## config.mk

```make
export PLATFORM = ihp-sg13g2
export DESIGN_NAME = dro_out_deserializer
export DESIGN_NICKNAME = d
export VERILOG_FILES = /design/src/rtl/dro_deser_pkg.sv /design/src/rtl/dro_deser_fifo.sv /design/src/rtl/dro_out_deserializer.sv
export SDC_FILE = /design/constraint.sdc
export NUM_CORES = 1
export LEC_CHECK = 0
export BUFFER_PORTS_ARGS = -buffer_cell sg13g2_buf_2
export CORE_MARGIN = 24
export CORE_UTILIZATION = 45
export DETAILED_ROUTE_END_ITERATION = 12
export SLEW_MARGIN = 10
export SYNTH_ARGS = -nofsm -noshare
export SYNTH_HDL_FRONTEND = slang
export SYNTH_SLANG_ARGS = --single-unit
export TNS_END_PERCENT = 100
```

## constraint.sdc

```tcl
create_clock -name clk -period 2.94 [get_ports clk]
set_input_delay 0.588 -clock clk [delete_from_list [all_inputs] [get_ports clk]]
set_output_delay 0.588 -clock clk [all_outputs]
set_load 0.05 [all_outputs]
```

## src/rtl/dro_deser_pkg.sv

```systemverilog
// Shared types and defaults for the DRO output deserializer.
package dro_deser_pkg;
  typedef enum logic {IDLE, WIN} state_t;

  localparam int WORD_W_DEF     = 8;
  localparam int FIFO_DEPTH_DEF = 4;

  // Level counter must represent 0..depth inclusive.
  function automatic int lvl_w(input int depth);
    return $clog2(depth) + 1;
  endfunction
endpackage

```

## src/rtl/dro_deser_fifo.sv

```systemverilog
// Synchronous word FIFO; a push into a full FIFO only lands if a pop frees a slot that same cycle.
module dro_deser_fifo
  import dro_deser_pkg::*;
#(
  parameter int W = WORD_W_DEF,
  parameter int D = FIFO_DEPTH_DEF
) (
  input  logic                   clk,
  input  logic                   rst,
  input  logic                   push,
  input  logic                   pop,
  input  logic [W-1:0]           wdata,
  output logic [W-1:0]           rdata,
  output logic                   full,
  output logic                   empty,
  output logic [lvl_w(D)-1:0]    level
);
  localparam int AW = $clog2(D);
  localparam int LW = lvl_w(D);

  logic [D-1:0][W-1:0] mem;
  logic [AW-1:0]       wp, rp;
  logic                do_push, do_pop;

  assign empty   = (level == '0);
  assign full    = (level == LW'(D));
  assign do_pop  = pop & ~empty;
  assign do_push = push & (~full | do_pop);
  assign rdata   = mem[rp];

  // Pointers are power-of-2 wide, so they wrap on their own.
  always_ff @(posedge clk or posedge rst) begin
    if (rst) begin
      mem   <= '0;
      wp    <= '0;
      rp    <= '0;
      level <= '0;
    end else begin
      if (do_push) begin
        mem[wp] <= wdata;
        wp      <= wp + 1'b1;
      end
      if (do_pop) rp <= rp + 1'b1;
      if (do_push && !do_pop)      level <= level + 1'b1;
      else if (do_pop && !do_push) level <= level - 1'b1;
    end
  end
endmodule

```

## src/rtl/dro_out_deserializer.sv

```systemverilog
// Packs one bit per DRO clock window (1 = DRO out pulse seen) LSB-first into words, buffered in a FIFO.
// Optional X-checking on sfq_d (err_x port) when DRO_DESER_XCHECK_EN is defined.
module dro_out_deserializer
  import dro_deser_pkg::*;
#(
  parameter int WORD_W     = WORD_W_DEF,
  parameter int FIFO_DEPTH = FIFO_DEPTH_DEF
) (
  input  logic                          clk,
  input  logic                          rst,
  input  logic                          sfq_clk,
  input  logic                          sfq_d,
  output logic [WORD_W-1:0]             out_data,
  output logic                          out_valid,
  input  logic                          out_ready,
  output logic [lvl_w(FIFO_DEPTH)-1:0]  fifo_level,
  output logic                          err_ovf,
  output logic                          err_multi
`ifdef DRO_DESER_XCHECK_EN
  , output logic                        err_x
`endif
);
  localparam int CW = $clog2(WORD_W);

  state_t              state;
  logic                clk_q, clk_qq, d_q, d_qq;
  logic                clk_edge, d_edge, hit, hit_n;
  logic [CW-1:0]       cnt;
  logic [WORD_W-1:0]   shreg, shreg_n, word;
  logic                push, pop, full, empty;

  always_ff @(posedge clk or posedge rst) begin
    if (rst) begin
      clk_q  <= 1'b0;
      clk_qq <= 1'b0;
      d_q    <= 1'b0;
      d_qq   <= 1'b0;
    end else begin
      clk_q  <= sfq_clk;
      clk_qq <= clk_q;
`ifdef DRO_DESER_XCHECK_EN
      d_q    <= sfq_d;
`else
      d_q    <= (sfq_d === 1'b1);
`endif
      d_qq   <= d_q;
    end
  end

  assign clk_edge = clk_q & ~clk_qq;
  assign d_edge   = d_q & ~d_qq;
  assign pop      = out_valid & out_ready;

  // A data edge coincident with the closing clock edge still counts for the closing window.
  always_comb begin
    hit_n = hit | d_edge;
`ifdef DRO_DESER_XCHECK_EN
    if (d_q !== 1'b0 && d_q !== 1'b1) hit_n = 1'bx;
`endif
    shreg_n      = shreg;
    shreg_n[cnt] = hit_n;
  end

  always_ff @(posedge clk or posedge rst) begin
    if (rst) begin
      state     <= IDLE;
      cnt       <= '0;
      hit       <= 1'b0;
      shreg     <= '0;
      word      <= '0;
      push      <= 1'b0;
      err_ovf   <= 1'b0;
      err_multi <= 1'b0;
    end else begin
      push <= 1'b0;
      if (push && full && !pop) err_ovf <= 1'b1;
      case (state)
        IDLE: if (clk_edge) begin
          state <= WIN;
          hit   <= 1'b0;
        end
        WIN: begin
          if (d_edge && hit) err_multi <= 1'b1;
          if (clk_edge) begin
            hit <= 1'b0;
            if (cnt == CW'(WORD_W - 1)) begin
              word  <= shreg_n;
              push  <= 1'b1;
              cnt   <= '0;
              shreg <= '0;
            end else begin
              shreg <= shreg_n;
              cnt   <= cnt + 1'b1;
            end
          end else begin
            hit <= hit_n;
          end
        end
        default: state <= IDLE;
      endcase
    end
  end

`ifdef DRO_DESER_XCHECK_EN
  always_ff @(posedge clk or posedge rst) begin
    if (rst) err_x <= 1'b0;
    else if (d_q !== 1'b0 && d_q !== 1'b1) begin
      err_x <= 1'b1;
      $display("%m: X on sfq_d (DRO timing violation) at %0d", $stime);
    end
  end
`endif

  dro_deser_fifo #(.W(WORD_W), .D(FIFO_DEPTH)) u_fifo (
    .clk   (clk),
    .rst   (rst),
    .push  (push),
    .pop   (pop),
    .wdata (word),
    .rdata (out_data),
    .full  (full),
    .empty (empty),
    .level (fifo_level)
  );

  assign out_valid = ~empty;
endmodule

```

### Yosys cells after proc, flatten, opt, wreduce, memory -nomap -nowiden

Cells that the tools add are included.

* register bits after elaboration: 67
* bits in latches: 0
* bits in writable memories: 0
* ROM bits: 0
* input port bits: 5
* output and inout port bits: 14
* word-level logic and storage cells: 80
* memories kept: 0

* $add $sub $neg: 5
* multipliers: 0
* divide/modulo/power cells: 0
* order comparisons: 5
* equality and inequality tests: 4
* shifts and indexed selects: 0
* multiplexer cells: 20
* bitwise gates (word level): 12
* reductions and logical operators: 15

Operator list (number)
* $bwmux W32: 1
* $mux W8: 3
* $bmux W8 S2: 1
* $demux W8 S2: 1
* $mux W3: 3
* $bwmux W8: 1
* $mux W1: 8
* $logic_and A1 B1 Y1: 7
* $add A3 B1 Y3 const B: 2
* $eq A3 B3 Y1 const B: 2
* $lt A2 B3 Y1 const B: 2
* $and A1 B1 Y1: 5
* $not A1 Y1: 5
* $add A2 B1 Y2 const B: 2
* $lt A3 B4 Y1 const B: 1
* $reduce_and A2 Y1: 2
* $demux W1 S3: 1
* $ge A3 B1 Y1 const B: 1
* $logic_not A1 Y1: 3
* $logic_not A3 Y1: 1
* $reduce_and A3 Y1: 1
* $sub A3 B1 Y3 const B: 1
* $ge A2 B1 Y1 const B: 1
* $ne A2 B2 Y1 const B: 1
* 4 further kinds: 5

### Logic depth before layout (Yosys ltp)

Gate-level depths: netlist of run 1.

* word-level depth: 10
* depth in mapped cells: 6
* depth with buffers taken out: 4

### Modules after synthesis

Synthesis of run 1 repeated with hierarchy kept, for this count alone.

* cell total of the unflattened synthesis: 225
* area, all modules: 5444.9 um2

By module, submodules not included
* dro_deser_fifo: times used 1, cells an instance 129, area each 3371.1 um2, seq. area each 1910.6 um2
* dro_out_deserializer: times used 1, cells an instance 96, area each 2073.8 um2, seq. area each 1322.7 um2

### Least setup slack after synthesis of run 1

No wires, ideal clock.

* path type: register to output
* start: reg u_fifo.level[0]
* end: out out_valid
* arrival: 0.825 ns
* data required time: 2.352 ns
* path slack: 1.527 ns
* cell stages (with the launch flop): 4
* path buffers: 1
* cells stage by stage: dfrbpq_1 > buf_8 > nor2_2 > nand2b_1

* word-level cells in the longest chain between the ends: 2

Ends and longest elaborated chain
* from (decl): RTL line dro_deser_fifo.sv:16 `output logic [lvl_w(D)-1:0] level`
* from (signal assigned): RTL line dro_deser_fifo.sv:44 `if (do_push && !do_pop) level <= level + 1'b1;`
* from (signal assigned): RTL line dro_deser_fifo.sv:45 `else if (do_pop && !do_push) level <= level - 1'b1;`
* $logic_not A3 Y1: RTL line dro_deser_fifo.sv:25 `assign empty = (level == '0);`
* $not A1 Y1: RTL line dro_out_deserializer.sv:126 `assign out_valid = ~empty;`
* to (decl): RTL line dro_out_deserializer.sv:14 `output logic out_valid,`

No other way between the ends.

### Worst setup path in the final report of run 1

* start: reg u_fifo.rp[0]
* end: out out_data[4]

* word-level cells in the longest chain between the ends: 2

Ends and longest elaborated chain
* from (decl): RTL line dro_deser_fifo.sv:22 `logic [AW-1:0] wp, rp;`
* from (signal assigned): RTL line dro_deser_fifo.sv:43 `if (do_pop) rp <= rp + 1'b1;`
* $bmux W8 S2: RTL line dro_deser_fifo.sv:29 `assign rdata = mem[rp];`
* $mux W8 (implied by the code): RTL line dro_deser_fifo.sv:29
* to (decl): RTL line dro_out_deserializer.sv:13 `output logic [WORD_W-1:0] out_data,`

No other way between the ends. The select of a mux whose other input is x is not followed.

==> out/metrics.yaml, run 1 <==
syn_area_per_cell_um2: 24.5
fmax_ghz: 0.518
power_density_mw_per_mm2: 445
status: "finished, violations left"
final-seq-area_mm2: 0.00323
slew_headroom_pct: 80.5
critPathCaptureType: "output pin"
taps: 0
fanout_violations: 1
die_area_mm2: 0.0246
num_rows: 28
cts_tree: "built"
ir_drop_mv: 3.47
diodes: 0
synth_fp_nets: 223
place_congestion: 0.444
worstPathRequired_ns: 2.35
min_period_over_period_pct: 65.7
tns_ns: 0
clock_latency_ns: 0.33
synthFlopType: "dfrbpq_1"
grtUsageTotal_pct: 4.57
ys_warn_count: 1
fill_cells: 620
die_y_um: 157
drt_iter0_drc: 93
drc_errors: 0
fin_nets: 269
antenna_found_initial: 0
first_global_vias: 1878
slew_viol_final: 0
synthesis.instances: 218
holdPathStages: 0
clock-sinks: 66
multi_input_area_mm2: 0.00189
htreeDepth: 4
p_total_w: 0.00264
hpwl_um: 5240
reg2reg_depth: 5
ios: 19
port_buffers: 18
final_common_cell: "dfrbpq_1"
maxCapViolCount: 0
ys_types: 29
cts_setup_buffers: 0
violations: "max-fanout violations"
drtPass1Iterations: 4
wl_per_cell_um: 26.4
hold_violations: 0
cts_resized: 0
vias_per_cell: 6.19
yosysSeqAreaShare_pct: 60.6
layout-drive-gt1-share_pct: 14.9
clockBufferDepth: 2
rsz0062_at_grt: "false"
hold_class: "reg -> reg"
grt-ovfl-total: 0
final_cell_mix: "dfrbpq_1, mux2_1, inv_1, buf_1, buf_2"
clk_transition_reported_paths_ns: 0.03
ant_nets: 0
ys_ff_latch: 66
die_w_um: 157
holdBufCountCts: 0
worstSetupStartpointType: "flop"
vias: 1709
finalSetupViolations: 0
worst-path-max-fanout: 8
wl_um: 7280
critPathKind: "reg -> out"
critPathArrivalTime_ns: 1.34
syn_area_mm2: 0.00533
p_leak_nw: 381
clock_skew_ns: 0.00888
fp.coreArea_mm2: 0.0115
grt_max_degree: 17
fin_crit_ns: 1.93
max_slew.worst_pin.slew_ns: 0.488
cts-root-buf: "buf_4"
area.growth.synth_to_final_pct: 11.5
grt_pass1_wl_um: 12000
cts_buffers: 17
initial_utilization_pct: 46.5
## cells in the mapped netlist, types with 3 or more instances
library cell  count  area (µm²)
dfrbpq_1         66        3230
mux2_1           42         762
nor2_1           10        72.6
nand3_1           9        81.6
o21ai_1           9        81.6
inv_1             8        43.5
mux4_1            8         305
nand2b_1          7        63.5
nor2b_1           7        63.5
nand2_1           6        43.5
xnor2_1           6        87.1
nor3_1            5        45.4
a21oi_1           4        36.3
buf_4             4        58.1
buf_2             3        27.2
buf_8             3        70.8
nand3b_1          3        38.1
## metal layers
metal	wire (µm)	part of all wire, %	global-route usage, %	up-vias
Metal1	-	-	-	935
Metal2	3870	53	11.1	760
Metal3	3370	46	7.60	14
Metal4	40	0.55	0	0
Metal5	0	0	0	-
## logic make-up after synthesis
kind of cell / count (synthesis) / share of synthesized area (%)
AO/OA/AOI/OAI: 17 / 3.23
flip-flops: 66 / 60.6
buffers and inverters: 19 / 3.88
multiplexers: 50 / 20.0
XOR/XNOR: 8 / 2.18
AND/OR/NAND/NOR: 58 / 10.1
## metrics by stage
| step | std cells | hold slack (ns) | instance area [µm²] | utilization [%] | setup WS [ns] |
|---|---|---|---|---|---|
| 2_1_floorplan | 218 | 0.201 | 5330 | - | 0.990 |
| 3_3_place_gp | 245 | 0.204 | 5480 | 47.7 | 1.28 |
| 3_5_place_dp | 245 | 0.210 | 5480 | 47.7 | 1.27 |
| 4_1_cts | 276 | 0.216 | 5950 | 51.8 | 0.978 |
| 5_1_grt | 276 | 0.227 | 5950 | 51.8 | 0.901 |
| 6_report | 276 | 0.217 | 5950 | 51.8 | 1.01 |
## worst max-delay path: stages (launching register included)
cell	delay, ns
dfrbpq_1	0.20
buf_1	0.34
mux4_1	0.33
buf_2	0.15
## area by class of cell
type                    count  area share, %
flip-flops and latches     66           54.4
multi-input cells         133           31.8
clock buffers              17           6.59
repair buffers             38           5.19
clock inverters            14           1.28
inverters                   8          0.732
## power by group
| group | switching (W) | total (W) | internal, W |
|---|---|---|---|
| sequential | 0.000105 | 0.00157 | 0.00147 |
| clock | 0.000256 | 0.000680 | 0.000424 |
| combinational | 0.000164 | 0.000391 | 0.000227 |
| total | 0.000525 | 0.00264 | 0.00212 |
## state kept, by name (all words and copies together), names as in the netlist
name	count
clk_q	1
clk_qq	1
cnt	3
d_q	1
d_qq	1
err_multi	1
err_ovf	1
hit	1
push	1
shreg	7
state	1
u_fifo.level	3
u_fifo.mem	32
u_fifo.rp	2
u_fifo.wp	2
word	8
## worst paths after layout
path | startpoint | end | slack, ns
max | u_fifo.rp[0]$_DFFE_PP0P_ | out_data[4] | 1.01
min | clk_q$_DFF_PP0_ | clk_qq$_DFF_PP0_ | 0.22
max reg2reg | push$_DFF_PP0_ | u_fifo.mem[12]$_DFFE_PP0P_ | 1.60
min reg2reg | clk_q$_DFF_PP0_ | clk_qq$_DFF_PP0_ | 0.22
max in group asynchronous | rst | u_fifo.mem[8]$_DFFE_PP0P_ | 1.69
min in group asynchronous | rst | state$_DFF_PP0_ | 0.59
Note: power is estimated with default switching activity, not from simulation.
==> run 2: changes to the inputs <==
--- a/config.mk
+++ b/config.mk
@@ -5,6 +5,7 @@
 export SDC_FILE = /design/constraint.sdc
 export NUM_CORES = 1
 export LEC_CHECK = 0
+export ABC_AREA = 1
 export BUFFER_PORTS_ARGS = -buffer_cell sg13g2_buf_2
 export CORE_MARGIN = 24
 export CORE_UTILIZATION = 45
==> constraint.sdc (replaced) <==
create_clock -name clk -period 1.9 [get_ports clk]
set_input_delay 0.38 -clock clk [delete_from_list [all_inputs] [get_ports clk]]
set_output_delay 0.38 -clock clk [all_outputs]
set_load 0.05 [all_outputs]
==> run 2 against run 1 <==
Effect of this change:
- the flow still finishes with violations (max-fanout violations)
- clock skew is 0.0054 ns lower
- clock-buffer cell count unchanged
- largest power group unchanged
- global-route usage is 0.43 points higher
- largest cell class unchanged
- sequential cell count is the same
- sequential share of layout area is 0.74 points lower
- critical endpoint unchanged
- hold slack got worse by 0.084 ns
- cell count is 35% higher
- synthesized cell count rose by 42%
- utilization rose by 0.25 points
- register-to-register slack worse by 0.92 ns
- critical path depth grew 2
- die area rose by 0.73%
==> out/metrics.yaml, run 2 <==
fanout_violations: 1  # unchanged
wl_per_cell_um: 22.0  # was 26.4 µm
finalSetupViolations: 0  # unchanged
switching_share_pct: 28.1  # was 19.9%
hpwl_um: 6140  # was 5240 µm
grtUsageTotal_pct: 5.00  # was 4.57%
min_period_over_period_pct: 89.1
clock_skew_ns: 0.00349  # was 0.00888 ns
critPathCaptureType: "output pin"  # unchanged
holdBufCountCts: 0  # unchanged
dp_cells: 342  # was 245
p_leak_nw: 378  # was 381 nW
hold_class: "in -> reg"  # was reg -> reg
final-seq-area_mm2: 0.00323  # unchanged
ys_warn_count: 1  # unchanged
holdPathStages: 1  # was 0
vias_per_cell: 5.82  # was 6.19
p_int_w: 0.00342  # was 0.00212 W
final_cells: 373  # was 276
r2r_start: "clk_q$_DFF_PP0_"  # was push$_DFF_PP0_
synth_fp_nets: 314  # was 223
p_switching_w: 0.00134  # was 0.000525 W
reg_top3: "u_fifo.mem (32), word (8), shreg (7)"  # unchanged
final_common_cell: "dfrbpq_1"  # unchanged
largest_reg_flops: 32  # unchanged
ys_top_cells_by_area: "dfrbpq_1, nand2_1, a21oi_1"  # was dfrbpq_1, mux2_1, mux4_1
r2r_setup_slack_ns: 0.68  # was 1.60 ns
area.growth.synth_to_final_pct: 11.8  # was 11.5%
synth_top_area_share_pct: 60.0  # was 60.6%
synthesis.instances: 309  # was 218
clockBufferDepth: 2  # unchanged
place_congestion: 0.447  # was 0.444
htreeDepth: 4  # unchanged
vias: 2171  # was 1709
p_total_w: 0.00476  # was 0.00264 W
grt-ovfl-total: 0  # unchanged
power_frac_clock_pct: 22.2  # was 25.7%
ir_drop_mv: 4.91  # was 3.47 mV
reg2reg_depth: 7  # was 5
worstPathRequired_ns: 1.52  # was 2.35 ns
fp.coreArea_mm2: 0.0116  # was 0.0115 mm²
multi_input_area_mm2: 0.00180  # was 0.00189 mm²
slew_headroom_pct: 85.9  # was 80.5%
p_comb_share_pct: 23.4  # was 14.8%
wl_metal4_um: 41  # was 40 µm
antenna_found_initial: 0  # unchanged
clock-sinks: 66  # unchanged
syn_area_mm2: 0.00539  # was 0.00533 mm²
cp-startpoint: "u_fifo.rp[0]$_DFFE_PP0P_"  # unchanged
cts-root-buf: "buf_4"  # unchanged
cts_resized: 0  # unchanged
min_from: "sfq_d"  # was clk_q$_DFF_PP0_
clk_transition_reported_paths_ns: 0.03  # about the same
fin_crit_ns: 1.69
synthFlopType: "dfrbpq_1"  # unchanged
r2r_end: "word[1]$_DFFE_PP0P_"  # was u_fifo.mem[12]$_DFFE_PP0P_
die_y_um: 157  # about the same
wl_um: 8210  # was 7280 µm
drt_iter0_drc: 119  # was 93
power_density_mw_per_mm2: 790  # was 445 mW/mm²
top_register: "u_fifo.mem"  # unchanged
cts_tree: "built"  # unchanged
initial_utilization_pct: 46.5  # about the same
max_slew.worst_pin.slew_ns: 0.353  # was 0.488 ns
seq_power_share_pct: 54.3  # was 59.5%
yosysSeqAreaShare_pct: 60.0  # was 60.6%
worst-path-max-fanout: 8  # unchanged
drc_errors: 0  # unchanged
yosysMostFrequentCell: "dfrbpq_1"  # unchanged
fmax_ghz: 0.591
grt_pass1_wl_um: 13700  # was 12000 µm
first_global_vias: 2257  # was 1878
diodes: 0  # unchanged
die_area_mm2: 0.0248  # was 0.0246 mm²
ys_ff_latch: 66  # unchanged
violations: "max-fanout violations"  # unchanged
critPathArrivalTime_ns: 1.31  # was 1.34 ns
top_layer_used: "Metal4"  # unchanged
maxCapViolCount: 0  # unchanged
hold_end: "d_q$_DFF_PP0_"  # was clk_qq$_DFF_PP0_
ant_nets: 0  # unchanged
hold_violations: 0  # unchanged
clock_latency_ns: 0.33  # about the same
ios: 19  # unchanged
rsz0062_at_grt: "false"  # unchanged
drtPass1Iterations: 4  # unchanged
status: "finished, violations left"  # unchanged
fill_cells: 657  # was 620
fin_nets: 366  # was 269
cts_buffers: 17  # unchanged
wl_metal3_um: 3540  # was 3370 µm
syn_area_per_cell_um2: 17.4  # was 24.5 µm²
taps: 0  # unchanged
cts_setup_buffers: 0  # unchanged
slew_viol_final: 0  # unchanged
ys_types: 24  # was 29
synthTopCellsByCount: "dfrbpq_1, nand2_1, a21oi_1, o21ai_1, nor2_1"  # was dfrbpq_1, mux2_1, nor2_1, nand3_1, o21ai_1
yosys.area.top_type: "dfrbpq_1"  # unchanged
worstSetupStartpointType: "flop"  # unchanged
final_cell_mix: "dfrbpq_1, nand2_1, a21oi_1, inv_1, o21ai_1"  # was dfrbpq_1, mux2_1, inv_1, buf_1, buf_2
num_rows: 28  # unchanged
die_w_um: 157  # about the same
grt_max_degree: 17  # unchanged
tns_ns: 0  # unchanged
port_buffers: 18  # unchanged
layout-drive-gt1-share_pct: 14.2  # was 14.9%
critPathKind: "reg -> out"  # unchanged
wl_metal2_um: 4630  # was 3870 µm
-- run 2: cell types whose count changed in the layout (fill, tap and decap cells not counted), sizes merged, moves of 3 or more --
cell    before  now
nand2        7   55
mux2        42    0
a21oi        5   45
o21ai        9   33
nor2        12   34
inv         22   40
buf         55   64
mux4         8    0
a22oi        1    8
nor2b        7    1
nand2b       7    3
nand3b       3    0
-- run 2: routing by layer --
metal	up-vias	track usage [%]
Metal1	1189	-
Metal2	968	12.9
Metal5	-	0
Metal3	14	7.71
Metal4	0	0
-- run 2: cell families (layout without fill, tap and decap cells) --
kind of cell	after synthesis	after routing	share of synthesized area (%)
buf+inv	40	104	6.60
compound gates	87	87	15.5
flops	66	66	60.0
simple gates	108	108	15.8
xor+xnor	8	8	2.15
-- run 2: final cells by class --
cell class	instances	area share, %
multi-input combinational	203	29.9
sequential	66	53.6
clock buffer	17	6.50
inverter	26	2.47
clock inverter	14	1.26
timing repair buffer	47	6.26
-- run 2: worst max-delay path, cell delays in order, from the launching register on --
cell and delay [ns]:
dfrbpq_1 0.23, buf_1 0.18, buf_1 0.20, a21oi_1 0.11, a22oi_1 0.09, buf_2 0.17
-- run 2: worst max-delay path by stage --
stage	endpoint	cells after the start
floorplan	clk_q$_DFF_PP0_	1
global placement	u_fifo.mem[9]$_DFFE_PP0P_	8
detailed placement	u_fifo.mem[25]$_DFFE_PP0P_	8
CTS	out_data[4]	5
global route	out_data[4]	5
finish	out_data[4]	5
-- run 2: per-stage QoR --
| stage | worst slack, ns | hold WS [ns] | util [%] | cell area, µm² |
|---|---|---|---|---|
| final | 0.208 | 0.133 | 52.1 | 6030 |
| after global routing | 0.0742 | 0.0993 | 52.1 | 6030 |
| after CTS | 0.194 | 0.121 | 52.1 | 6030 |
| after detailed placement | 0.515 | 0.200 | 48.0 | 5560 |
| after global placement | 0.553 | 0.198 | 48.0 | 5560 |
| after floorplan | 0.158 | 0.193 | - | 5390 |
-- run 2: power groups by stage --
stage | logic, W | registers [W] | clock network, W
global route | 0.00124 | 0.00263 | 0.00115
floorplan | 0.000810 | 0.00261 | 0
finish | 0.00111 | 0.00259 | 0.00106
CTS | 0.00113 | 0.00259 | 0.00108
detailed placement | 0.00113 | 0.00261 | 0
global placement | 0.00111 | 0.00260 | 0
